$ cat src/rtl/seq_mag_comparator_if.sv
// Handshake and operand/result bundle for the sequential magnitude comparator.
// The master issues compares; the slave (the comparator) returns the result flags.
interface seq_mag_comparator_if #(
   parameter int WIDTH = 16
);
   logic             start;
   logic             signed_mode;
   logic [WIDTH-1:0] A;
   logic [WIDTH-1:0] B;
   logic             busy;
   logic             done;
   logic             AgB;
   logic             AlB;
   logic             AeqB;

   modport master (
      output start, signed_mode, A, B,
      input  busy, done, AgB, AlB, AeqB
   );

   modport slave (
      input  start, signed_mode, A, B,
      output busy, done, AgB, AlB, AeqB
   );
endinterface

$ cat src/rtl/seq_mag_comparator.sv
// Multi-cycle MSB-first magnitude comparator: one DIGIT-bit slice per clock,
// early exit on the first differing slice, unsigned or two's-complement.
//
//   state | meaning
//   IDLE  | waiting for start; results hold last compare
//   RUN   | comparing slice idx of the latched operands
module seq_mag_comparator #(
   parameter int WIDTH = 16,
   parameter int DIGIT = 2
) (
   input logic               clk,
   input logic               rst,
   seq_mag_comparator_if.slave bus
);

   localparam int NSLICE = WIDTH / DIGIT;
   localparam int IDX_W  = (NSLICE > 1) ? $clog2(NSLICE) : 1;
   localparam logic [IDX_W-1:0] LAST_IDX = IDX_W'(NSLICE - 1);
   localparam logic [WIDTH-1:0] MSB_MASK = WIDTH'(1) << (WIDTH - 1);

   typedef enum logic {
      IDLE = 1'b0,
      RUN  = 1'b1
   } state_t;

   state_t           state, state_nxt;
   logic [IDX_W-1:0] idx, idx_nxt;
   logic [WIDTH-1:0] a_sh, a_nxt;
   logic [WIDTH-1:0] b_sh, b_nxt;
   logic             done_r, done_nxt;
   logic             agb, agb_nxt;
   logic             alb, alb_nxt;
   logic             aeqb, aeqb_nxt;

   logic [DIGIT-1:0] slice_a;
   logic [DIGIT-1:0] slice_b;
   logic [WIDTH-1:0] sign_flip;

   // Operands are shifted left each cycle so the live slice is always the top
   // DIGIT bits, avoiding a WIDTH-wide slice multiplexer.
   assign slice_a   = a_sh[WIDTH-1 -: DIGIT];
   assign slice_b   = b_sh[WIDTH-1 -: DIGIT];

   // Flipping the sign bit maps two's-complement order onto unsigned order;
   // only slice 0 contains that bit, so the rest compare unsigned naturally.
   assign sign_flip = bus.signed_mode ? MSB_MASK : '0;

   always_ff @(posedge clk or posedge rst) begin
      if (rst) begin
         state  <= IDLE;
         idx    <= '0;
         a_sh   <= '0;
         b_sh   <= '0;
         done_r <= 1'b0;
         agb    <= 1'b0;
         alb    <= 1'b0;
         aeqb   <= 1'b0;
      end else begin
         state  <= state_nxt;
         idx    <= idx_nxt;
         a_sh   <= a_nxt;
         b_sh   <= b_nxt;
         done_r <= done_nxt;
         agb    <= agb_nxt;
         alb    <= alb_nxt;
         aeqb   <= aeqb_nxt;
      end
   end

   always_comb begin
      state_nxt = state;
      idx_nxt   = idx;
      a_nxt     = a_sh;
      b_nxt     = b_sh;
      done_nxt  = 1'b0;
      agb_nxt   = agb;
      alb_nxt   = alb;
      aeqb_nxt  = aeqb;

      case (state)
         IDLE: begin
            if (bus.start) begin
               a_nxt     = bus.A ^ sign_flip;
               b_nxt     = bus.B ^ sign_flip;
               idx_nxt   = '0;
               state_nxt = RUN;
            end
         end

         RUN: begin
            if (slice_a != slice_b) begin
               agb_nxt   = (slice_a > slice_b);
               alb_nxt   = (slice_a < slice_b);
               aeqb_nxt  = 1'b0;
               done_nxt  = 1'b1;
               state_nxt = IDLE;
            end else if (idx == LAST_IDX) begin
               agb_nxt   = 1'b0;
               alb_nxt   = 1'b0;
               aeqb_nxt  = 1'b1;
               done_nxt  = 1'b1;
               state_nxt = IDLE;
            end else begin
               idx_nxt = idx + IDX_W'(1);
               a_nxt   = a_sh << DIGIT;
               b_nxt   = b_sh << DIGIT;
            end
         end

         default: state_nxt = IDLE;
      endcase
   end

   assign bus.busy = (state == RUN);
   assign bus.done = done_r;
   assign bus.AgB  = agb;
   assign bus.AlB  = alb;
   assign bus.AeqB = aeqb;

endmodule

$ cat src/flat_wrapper.sv
// flat-port wrapper written by rule: the top's interface ports become plain ports
module seq_mag_comparator_flat 
#(
   parameter int WIDTH = 16,
   parameter int DIGIT = 2
)
  (clk, rst, bus_start, bus_signed_mode, bus_A, bus_B, bus_busy, bus_done, bus_AgB, bus_AlB, bus_AeqB);
  seq_mag_comparator_if #(.WIDTH(WIDTH)) bus_i ();
  input logic clk;
  input logic rst;
  input wire logic [$bits(bus_i.start)-1:0] bus_start;
  input wire logic [$bits(bus_i.signed_mode)-1:0] bus_signed_mode;
  input wire logic [$bits(bus_i.A)-1:0] bus_A;
  input wire logic [$bits(bus_i.B)-1:0] bus_B;
  output wire logic [$bits(bus_i.busy)-1:0] bus_busy;
  output wire logic [$bits(bus_i.done)-1:0] bus_done;
  output wire logic [$bits(bus_i.AgB)-1:0] bus_AgB;
  output wire logic [$bits(bus_i.AlB)-1:0] bus_AlB;
  output wire logic [$bits(bus_i.AeqB)-1:0] bus_AeqB;
  assign bus_i.start = bus_start;
  assign bus_i.signed_mode = bus_signed_mode;
  assign bus_i.A = bus_A;
  assign bus_i.B = bus_B;
  assign bus_busy = bus_i.busy;
  assign bus_done = bus_i.done;
  assign bus_AgB = bus_i.AgB;
  assign bus_AlB = bus_i.AlB;
  assign bus_AeqB = bus_i.AeqB;
  seq_mag_comparator #(.WIDTH(WIDTH), .DIGIT(DIGIT)) u_core (.clk(clk), .rst(rst), .bus(bus_i));
endmodule
$ cat config.mk
export PLATFORM = ihp-sg13g2
export DESIGN_NAME = seq_mag_comparator_flat
export DESIGN_NICKNAME = d
export VERILOG_FILES = /design/src/rtl/seq_mag_comparator_if.sv /design/src/rtl/seq_mag_comparator.sv /design/src/flat_wrapper.sv
export SDC_FILE = /design/constraint.sdc
export NUM_CORES = 1
export LEC_CHECK = 0
export ABC_AREA = 1
export BUFFER_PORTS_ARGS = -buffer_cell sg13g2_buf_2
export CAP_MARGIN = 40
export CORE_AREA = 20 20 121 124
export DETAILED_ROUTE_END_ITERATION = 6
export DIE_AREA = 0 0 141 144
export SYNTH_ARGS = -nofsm -noshare
export SYNTH_HDL_FRONTEND = slang
export SYNTH_SLANG_ARGS = --single-unit
$ cat constraint.sdc
create_clock -name clk -period 1.9 [get_ports clk]
set_clock_uncertainty 0.1 [all_clocks]
set_input_delay 0.19 -clock clk [delete_from_list [all_inputs] [get_ports clk]]
set_output_delay 0.19 -clock clk [all_outputs]
set_load 0.02 [all_outputs]
### After elaboration in Yosys (flattened, before gate mapping)

Index checks and enable logic that the tools add are counted.

* $add $sub $neg: 1
* magnitude comparators: 2
* eq/ne operators: 5
* muxes and demuxes: 25
* bitwise operators: 3
* reductions and logical operators: 3

Operators by type and width (count)
* 16-bit two-way mux: 7
* 16-bit one-hot mux with 2 select lines: 2
* 16-bit bitwise XOR: 2
* 1-bit two-way mux: 11
* 3-bit two-way mux: 3
* 2-bit inequality test, second input constant: 3
* 3-bit one-hot mux with 2 select lines: 1
* 3-bit by 1-bit adder with 3-bit output, second input constant: 1
* 3-bit == test, second input constant: 1
* 3-bit AND reduction: 1
* 2-bit greater-than comparator: 1
* 2-bit < comparator: 1
* 2-bit inequality test: 1
* 1-bit one-hot mux with 2 select lines: 1
* 2-bit AND reduction: 1
* 2-bit nonzero test: 1
* 1-bit inverter: 1

* flip-flop bits (word level): 40
* bits of input ports: 36
* output and inout bits: 5
* logic and storage cells: 47

### Depth between registers and ports, before layout

Gate-level depths: netlist of the first run.

* word-level depth: 4
* gate-level depth with buffers: 10
* gate-level depth less buffers: 8

### Least setup slack after synthesis of the first run

OpenSTA, ideal clock, no wires.

* kind: reg2reg
* from: reg u_core.state, in the netlist u_core.bus.busy
* to: reg u_core.idx[2]
* library setup time: 0.118 ns
* data arrival time: 0.830 ns
* data required time: 1.682 ns
* setup slack: 0.851 ns
* stages on the path, launching flop included: 10
* path buffers: 3
* period minus slack after synthesis: 1.049 ns
* cells stage by stage: dfrbpq_1 buf_8 inv_4 nor2_2 nand2_2 buf_8 nand2_2 buf_8 nand2_2 nand2_2

* longest elaborated chain between the ends: 3
* elaborated cells on any way between the ends: 6
* those cells by class: eq/ne: 3; mux: 1; bitwise: 1; reduce/logical: 1

RTL lines
* start, declared: RTL line seq_mag_comparator.sv:26 `state_t state, state_nxt;`
* start signal, assigned: RTL line seq_mag_comparator.sv:59 `state <= state_nxt;`
* 1-bit inverter: RTL line seq_mag_comparator.sv:80 `case (state)`
* 2-bit inequality test (no source line)
* 3-bit AND reduction (no source line)
* end signal, assigned: RTL line seq_mag_comparator.sv:60 `idx <= idx_nxt;`
* end, declared: RTL line seq_mag_comparator.sv:27 `logic [IDX_W-1:0] idx, idx_nxt;`

Several ways; a longest one is shown, not always the timed one.
A chain may end at the register's enable or synchronous reset.

### Worst setup path after layout of the first run

* from: reg u_core.state, in the netlist u_core.bus.busy
* to: out bus_busy

RTL lines
* end, declared: RTL line flat_wrapper.sv:15 `output wire logic [$bits(bus_i.busy)-1:0] bus_busy;`

No word-level cell between the ends.

==> metrics.txt, run 1 <==
portion of total power attributed to the clock network=10.6%; Worst setup SP type=flip-flop; final hold viol count=0; residual DRC count=0; pins over their fanout limit=0; Tightest Pin Transition=0.256 ns; synthesis warning total=1; Tap Cells=0; final setup fails=0; critical path fanouts, max=8; Worst Hold Path Cells=3; sequential fraction of the synthesis area=49.5%; fin. max-slew vios=0; global route overflow=0; final hold slack=0.0304 ns; CP peak stage delay=0.24 ns; half-perimeter wire length of the detailed placement result=5350 um; Netlist Area Pre-Place=3960 um2; utilization of the core after routing=44.6%; leading post-synthesis cells by cell area=sg13g2_dfrbpq_1 50%, sg13g2_mux2_1 12%, sg13g2_nand2_2 11%; share of post-route cells with drive strength above 1=32.9%; Die X-Extent=141 um; Max-Cap Viols=0; class of the worst hold path=in2reg; Layout Area Growth over Synthesis=11.8%; CP most frequent cell=sg13g2_buf_1; Pwr Density=767 nW/um2; Final Wtd Congestion=0.506; H-tree level count=3; RR Endpoint=u_core.a_sh[13]; vias in the first global route=1832; I/O pin count=41; minimum setup slack among reg-to-reg paths=0.53 ns; post-CTS setup-driven buffer insertion count=0; port buffer count=40; vertical die dimension=144 um; data arrival time at the worst-slack endpoint=1.23 ns; Sw Ratio=29.1%; global-route wire length before repair=11200 um; maximum clock frequency=659 MHz; clock insertion delay at the later pin of the skew report=0.23 ns; post-route minimum period=1.52 ns; Synth cell types=23; critical register-to-register path startpoint=u_core.b_sh[15]; Crit path required time=1.61 ns; Worst Hold Launch=bus_B[0]; status=completed; fraction of synthesized cell area taken by the top area cell type=49.5%; number of diodes=0; placeable core region=9910 um2; number of iterations in the first detailed-routing pass=4; initial antenna violation count=0; Inserted Clock Buffers=9; share of the clock period used by the worst path=79.8%; Overall Global Routing Usage=4.98%; sum of negative setup slack=0 ns; layout net count=324; total number of vias=1642; buffer type at the clock tree root=sg13g2_buf_4; CTS tree=done; Clock Pin Slew Worst Setup and Hold Paths=0.04 ns; maximum number of pins on one net before global-route repair=9; end point of the most critical hold path=u_core.b_sh[0]; count of instances resized after the clock tree is built=0; die outline area=20300 um2; final cell count without fillers=286; internal power=0.00240 W; post-DR wirelength/cell=24.3 um; unrepaired setup endpoints after global routing=no; Worst IR Drop VDD=11400 uV; slowest stage cell on the critical path=sg13g2_buf_1; ordered list of cells on the worst path=buf_1 -> buf_1 -> buf_1 -> buf_2; share of total power in combinational logic=35.3%; maximum clock insertion buffer count=2; sequential fraction of design power=54.1%; Total Routed Length=6940 um; initial core utilization=39.9%; Slew Limit Headroom=89.8%; critical path endpoint category=output pin; cell taking the most area after synthesis=sg13g2_dfrbpq_1; site row count=26; Sink Count=40; post-route design area=4420 um2; switching power total=0.000986 W; number of DRC violations after detailed-routing iteration 0=110; average vias per placed instance=5.74; Syn Inst Count=228; number of cell instances on the worst register-to-register path=9; P_leak=366 nW; post-synth net total=264; Inst Count DP=277; area post-placement=4290 um2; DRT antenna net count=0; flip-flop and latch count after synthesis=40; WS Path Type=reg2out; per-instance average area after synthesis=17.3 um2; hold buffer count at cts=0
-- stage by stage --
step / total power [W] / setup WS [ns]
detailed placement: 0.00305 / 0.540
CTS: 0.00341 / 0.359
floorplan: 0.00287 / 0.706
global route: 0.00360 / 0.256
global placement: 0.00303 / 0.574
finish: 0.00339 / 0.384
-- cell type report --
cell class,count,area [um2]
clock buffers,9,131
fillers,598,5480
inverters,8,50.8
multi-input cells,165,1740
flip-flops and latches,40,1960
repair buffers,64,539
-- worst max-delay path: cells and delay by family (launching register included) --
kind	cells	cell delay, ns
flip-flops	1	0.21
buffers and inverters	4	0.79
-- layout by cell type (no fill, tap or decap), types with 2 or more instances in the layout --
master | Yosys | routed
sg13g2_nand2_1 | 42 | 42
sg13g2_nand2_2 | 39 | 39
sg13g2_buf_1 | 6 | 23
sg13g2_buf_4 | 1 | 9
sg13g2_dfrbpq_1 | 40 | 40
sg13g2_o21ai_1 | 2 | 2
sg13g2_buf_2 | 3 | 41
sg13g2_xnor2_1 | 2 | 2
sg13g2_inv_1 | 6 | 6
sg13g2_a21oi_1 | 2 | 2
sg13g2_nor2_1 | 3 | 3
sg13g2_mux2_1 | 26 | 26
sg13g2_nor2_2 | 2 | 2
sg13g2_nand3_1 | 41 | 41
-- registers in the layout, indices dropped and copies added (netlist names) --
name / cells
u_core.a_sh: 16
u_core.b_sh: 16
u_core.idx: 3
u_core.bus.AeqB: 1
u_core.bus.AgB: 1
u_core.bus.AlB: 1
u_core.bus.busy: 1
u_core.bus.done: 1
-- cells in the mapped netlist (all sizes together) --
cell     n
nand4    1
inv      8
nor2b    1
nand2b   1
nor3     1
o21ai    2
mux2    26
and2     1
xnor2    2
nand2   81
nor2     5
dfrbpq  40
nand3   41
a21oi    2
or2      1
buf     15
-- power groups by stage --
stage	Clock [W]	Combinational [W]	Sequential, W
4_1_cts	0.000365	0.00121	0.00184
3_5_place_dp	0	0.00121	0.00185
3_3_place_gp	0	0.00118	0.00184
6_report	0.000360	0.00120	0.00183
5_1_grt	0.000395	0.00135	0.00186
2_1_floorplan	0	0.00105	0.00182
-- metal layers --
metal   share of wire [%]  wire [um]  GRT usage (%)
Metal5               0.17         12              0
Metal4               0.98         68              0
Metal3                 45       3140           8.42
Metal2                 54       3720           11.8
-- kinds of logic (layout without fill, tap and decap cells) --
group | Yosys count | after routing | share of synthesized area [%]
buffers and inverters | 23 | 81 | 6.42
multiplexers | 26 | 26 | 11.9
XOR/XNOR | 2 | 2 | 0.734
AO/OA/AOI/OAI | 4 | 4 | 0.917
AND/OR/NAND/NOR | 133 | 133 | 30.5
flip-flops | 40 | 40 | 49.5
-- how the worst max path moves through the flow --
stage / depth (start not counted) / end / start / slack, ns
after floorplan: 1 / u_core.a_sh[0] / rst / 0.71
after global placement: 9 / u_core.a_sh[9] / u_core.b_sh[15] / 0.57
after detailed placement: 6 / u_core.a_sh[12] / u_core.bus.busy / 0.54
after CTS: 4 / bus_busy / u_core.bus.busy / 0.36
after global routing: 4 / bus_busy / u_core.bus.busy / 0.26
final: 4 / bus_busy / u_core.bus.busy / 0.38
Note: power is estimated with default switching activity, not from simulation.
==> run 2, diff against run 1 <==
- clock period: 1.9 -> 1.4 ns (I/O delays scaled with it)
==> run 2 against run 1 <==
  * Via count is 0.79% lower
  * First-iteration DRC count down 15%
  * Critical path type is now in2reg
  * Global-route usage decreased by 0.21 points
  * Clock power grew 34%
  * Non-clock buffer count is 11 higher
  * Register-to-register slack got worse by 0.37 ns
==> metrics.txt, run 2 (synthesis gave the netlist of run 1 again) <==
status=completed; post-DR wirelength/cell=23.0 um (-5.2%); Final Wtd Congestion=0.508 (+0.34%); P_leak=358 nW (-2.2%); post-route design area=4550 um2 (+3.0%); final hold viol count=0 (unchanged); clock insertion delay at the later pin of the skew report=0.23 ns (about the same); CTS tree=done; initial core utilization=39.9% (unchanged); global route overflow=0 (unchanged); Inst Count DP=283 (+2.2%); Worst setup SP type=input port; vertical die dimension=144 um (unchanged); most common cell after layout, fill and taps aside=sg13g2_buf_2; average vias per placed instance=5.48 (-4.5%); WS Path Type=in2reg; layout net count=335 (+3.4%); Inserted Clock Buffers=9 (unchanged); unrepaired setup endpoints after global routing=no; share of the clock period used by the worst path=91.7%; final cell count without fillers=297 (+3.8%); Pwr Density=1010 nW/um2 (+32%); die outline area=20300 um2 (unchanged); port buffer count=40 (unchanged); number of iterations in the first detailed-routing pass=4 (unchanged); global-route wire length before repair=10700 um (-5.1%); area post-placement=4340 um2 (+1.1%); Worst IR Drop VDD=7390 uV (-35%); Max-Cap Viols=0 (unchanged); post-route minimum period=1.28 ns; initial antenna violation count=0 (unchanged); critical path endpoint category=flip-flop; Tightest Pin Transition=0.230 ns (-0.0266 ns); number of DRC violations after detailed-routing iteration 0=94 (-15%); commonest cells after routing, fill and taps aside=44 x sg13g2_buf_2, 42 x sg13g2_nand2_1, 41 x sg13g2_nand3_1; share of post-route cells with drive strength above 1=32.7% (-0.21 points); data arrival time at the worst-slack endpoint=1.29 ns (+0.06 ns); Tap Cells=0 (unchanged); buffer type at the clock tree root=sg13g2_buf_4; half-perimeter wire length of the detailed placement result=5330 um (-0.30%); number of diodes=0 (unchanged); Slew Limit Headroom=90.8% (+1.1 points); Total Routed Length=6830 um (-1.6%); total number of vias=1629 (-0.79%); DRT antenna net count=0 (unchanged); fin. max-slew vios=0 (unchanged); H-tree level count=3 (unchanged); Clock Pin Slew Worst Setup and Hold Paths=0.04 ns (about the same); I/O pin count=41 (unchanged); maximum clock insertion buffer count=2 (unchanged); sum of negative setup slack=0 ns (unchanged); Crit path required time=1.41 ns (-0.20 ns); count of instances resized after the clock tree is built=0 (unchanged); site row count=26 (unchanged); pins over their fanout limit=0 (unchanged); Regs by FF count=u_core.a_sh: 16 flops, u_core.b_sh: 16 flops, u_core.idx: 3 flops; Die X-Extent=141 um (unchanged); critical path fanouts, max=8 (unchanged); placeable core region=9910 um2 (unchanged); maximum clock frequency=779 MHz; Layout Area Growth over Synthesis=15.1%; class of the worst hold path=in2reg; residual DRC count=0 (unchanged); vias in the first global route=1719 (-6.2%); Sink Count=40 (unchanged); maximum number of pins on one net before global-route repair=9 (unchanged); Overall Global Routing Usage=4.76% (-0.21 points); post-CTS setup-driven buffer insertion count=0 (unchanged); final setup fails=0 (unchanged)
## run 2: metal layers
layer	up-vias	wire length, um	GRT usage (%)
Metal5	-	0	0
Metal1	921	-	-
Metal4	0	21	0
Metal2	700	3820	11.6
Metal3	8	2990	7.82
## run 2: stage by stage
| step | util, % | total power, W | worst slack, ns | hold slack (ns) |
|---|---|---|---|---|
| 5_1_grt | 46.0 | 0.00490 | 0.0136 | 0.0656 |
| 4_1_cts | 45.8 | 0.00465 | 0.0929 | 0.00201 |
| 3_5_place_dp | 43.8 | 0.00416 | 0.188 | 0.182 |
| 3_3_place_gp | 43.8 | 0.00413 | 0.211 | 0.179 |
| 2_1_floorplan | - | 0.00390 | 0.256 | 0.147 |
| 6_report | 46.0 | 0.00461 | 0.116 | 0.0878 |
## run 2: final timing paths
check	startpoint	end	slack [ns]	cells after the start
worst min-delay path	bus_A[6]	u_core.a_sh[6]	0.09	4
min in group asynchronous	rst	u_core.a_sh[5]	0.13	2
worst max register to register	u_core.idx[0]	u_core.b_sh[11]	0.16	8
max in group asynchronous	rst	u_core.b_sh[5]	0.67	4
worst min register to register	u_core.bus.AgB	u_core.bus.AgB	0.19	2
worst max-delay path	bus_start	u_core.a_sh[9]	0.12	7
## run 2: layout make-up
class,count,area [um2]
Clock buffer,9,131
Fill cell,601,5350
Inverter,8,50.8
Multi-Input combinational cell,165,1740
Sequential cell,40,1960
Timing Repair Buffer,75,670
## run 2: timing repair
action / 4_1_cts / 5_1_grt
hold endpoints to repair: 4 / 1
setup endpoints to repair: 0 / 0
hold buffers: 4 / 1
## run 2: where the power goes
part           internal [W]  switching (W)
combinational      0.000761       0.000885
clock              0.000235       0.000246
sequential          0.00229       0.000189
total               0.00329        0.00132
## run 2: worst max-delay path, cell delays in order
cell	delay, ns
sg13g2_dlygate4sd3_1	0.35
sg13g2_buf_2	0.10
sg13g2_nand2_1	0.19
sg13g2_nand2_2	0.18
sg13g2_buf_1	0.21
sg13g2_nand2_2	0.08
sg13g2_nand2_1	0.04
==> run 3, diff against run 2 <==
- BUFFER_PORTS_ARGS: -buffer_cell sg13g2_buf_2 -> default
- DONT_BUFFER_PORTS: default -> 1
- SETUP_SLACK_MARGIN: default -> 0.2
==> run 3 against run 2 <==
  * Worst hold slack got worse by 0.068 ns
  * Die area did not move
  * Count of clock-buffer cells in the layout did not move
  * Worst setup slack gained 0.15 ns
  * Highest routed layer unchanged
  * Via count did not move
  * Routed wire length increased by 5.3%
  * Sequential cell count stayed put
  * Global-route usage is 0.18 points higher
==> metrics.txt, run 3 (synthesis gave the netlist of run 1 again) <==
post-route minimum period=1.13 ns (-0.152 ns); post-route design area=4340 um2 (-4.6%); most used routing layer in global routing=Metal2; vertical die dimension=144 um (unchanged); number of iterations in the first detailed-routing pass=4 (unchanged); data arrival time at the worst-slack endpoint=1.14 ns (-0.15 ns); CP peak stage delay=0.23 ns (-0.12 ns); share of the clock period used by the worst path=80.9% (-11 points); P_leak=367 nW (+2.5%); Worst Hold Path Cells=3 (-1); combined area of the multi-input logic cells=1740 um2 (unchanged); number of DRC violations after detailed-routing iteration 0=67 (-29%); Overall Global Routing Usage=4.94% (+0.18 points); area taken by flip-flops and latches=1960 um2 (+0.19%); sum of negative setup slack=0 ns (unchanged); average vias per placed instance=6.17 (+13%); Pwr Density=1100 nW/um2 (+8.8%); maximum clock frequency=883 MHz (+13%); Worst setup SP type=flip-flop; Crit path buffers/inverters=2 (-1); ordered list of cells on the worst path=nand2_2 -> nor2b_2 -> nor2_2 -> nand2_2 -> buf_4 -> buf_2 -> nand3_1 -> nand2_1; Max-Cap Viols=0 (unchanged); most common cell after layout, fill and taps aside=sg13g2_nand2_1; initial antenna violation count=0 (unchanged); Tightest Pin Transition=0.231 ns (+0.00120 ns); half-perimeter wire length of the detailed placement result=5350 um (+0.34%); Metal3 track demand over resource in global routing=7.79% (-0.035 points); Sink Count=40 (unchanged); H-tree level count=3 (unchanged); Crit path required time=1.41 ns (about the same); share of post-route cells with drive strength above 1=25.8% (-6.9 points); I/O pin count=41 (unchanged); critical path fanouts, max=8 (unchanged); Layout Area Growth over Synthesis=9.77%; CP most frequent cell=sg13g2_nand2_2; slowest stage cell on the critical path=sg13g2_dfrbpq_1; delay-heaviest family, CP=simple AND/OR/NAND/NOR gates; Die X-Extent=141 um (unchanged); class of the worst hold path=in2reg; pre-CTS WS=0.128 ns (-0.0594 ns); final setup fails=0 (unchanged); placeable core region=9910 um2 (unchanged); critical path endpoint category=flip-flop; fin. max-slew vios=0 (unchanged); status=completed; number of diodes=0 (unchanged); vias in the first global route=1648 (-4.1%); maximum clock insertion buffer count=2 (unchanged); fillers=619 (+3.0%); number of logic stages on the critical path including buffering=8 (+1); Tap Cells=0 (unchanged); unrepaired setup endpoints after global routing=no; clock insertion delay at the later pin of the skew report=0.23 ns (about the same); die outline area=20300 um2 (unchanged); Metal4 usage in global routing=0% (unchanged); post-DR wirelength/cell=27.3 um (+19%); CTS tree=done; layout net count=302 (-9.9%); initial core utilization=39.9% (unchanged); setup slack after layout=0.268 ns (+0.152 ns); Final Wtd Congestion=0.505 (-0.53%); global-route wire length before repair=10900 um (+2.5%); final hold viol count=0 (unchanged); Worst IR Drop VDD=12500 uV (+70%); Total Power=0.00478 W (+3.7%); buffer type at the clock tree root=sg13g2_buf_4; site row count=26 (unchanged); Slew Limit Headroom=90.8% (about the same); Regs by FF count=u_core.a_sh: 16 flops, u_core.b_sh: 16 flops, u_core.idx: 3 flops; Global Route Metal2 Usage=12.5% (+0.85 points); pins over their fanout limit=0 (unchanged); residual DRC count=0 (unchanged); port buffer count=0 (-100%); Total Routed Length=7200 um (+5.3%); area post-placement=3940 um2 (-9.2%); commonest cells after routing, fill and taps aside=42 x sg13g2_nand2_1, 41 x sg13g2_nand3_1, 39 x sg13g2_nand2_2; Clock Pin Slew Worst Setup and Hold Paths=0.04 ns (about the same); global route overflow=0 (unchanged); Inserted Clock Buffers=9 (unchanged); number of cell instances on the worst register-to-register path=8 (unchanged); DRT antenna net count=0 (unchanged); total number of vias=1629 (unchanged); maximum number of pins on one net before global-route repair=9 (unchanged); WS Path Type=reg2reg
## run 3: worst register-to-register path: cells and delay by family, from the launching register on
kind / cells / stage delay (ns)
AND/OR/NAND/NOR: 6 / 0.45
buffers and inverters: 2 / 0.24
flip-flops: 1 / 0.23
## run 3: per-layer routing
layer	vias to the layer above	routed length, um
Metal1	860	-
Metal2	745	3900
Metal3	24	3190
Metal4	0	101
Metal5	-	0
## run 3: path summary, 6_finish.rpt
check,startpoint,slack [ns],endpoint
setup / recovery,u_core.idx[1],0.27,u_core.a_sh[0]
hold / removal,bus_B[5],0.02,u_core.b_sh[5]
setup reg to reg,u_core.idx[1],0.27,u_core.a_sh[0]
hold reg to reg,u_core.b_sh[0],0.19,u_core.b_sh[0]
max in group asynchronous,rst,0.83,u_core.a_sh[11]
min in group asynchronous,rst,0.06,u_core.a_sh[2]
## run 3: cell type report
class                   instances  share of cell area [%]
multi-input cells             165                    40.1
clock buffers                   9                    3.01
repair buffers                 42                    10.5
inverters                       8                    1.17
flip-flops and latches         40                    45.2
## run 3: timing repair
item | in CTS | in global routing
hold buffers | 8 | 0
gates resized for setup | 10 | 9
setup endpoints to repair | 29 | 32
setup buffers | 0 | 9
pin swaps | 0 | 3
hold endpoints to repair | 4 | 0
## run 3: where the power goes
part / switching (W) / internal (W)
clock network: 0.000255 / 0.000235
registers: 0.000218 / 0.00230
logic: 0.000913 / 0.000862
total: 0.00139 / 0.00340
## run 3: metrics by stage
| step | hold slack, ns | std cells | util (%) |
|---|---|---|---|
| 2_1_floorplan | 0.147 | 228 | - |
| 3_3_place_gp | 0.150 | 238 | 39.8 |
| 3_5_place_dp | 0.154 | 238 | 39.8 |
| 4_1_cts | 0.00873 | 255 | 42.7 |
| 5_1_grt | 0.00301 | 264 | 43.8 |
| 6_report | 0.0198 | 264 | 43.8 |
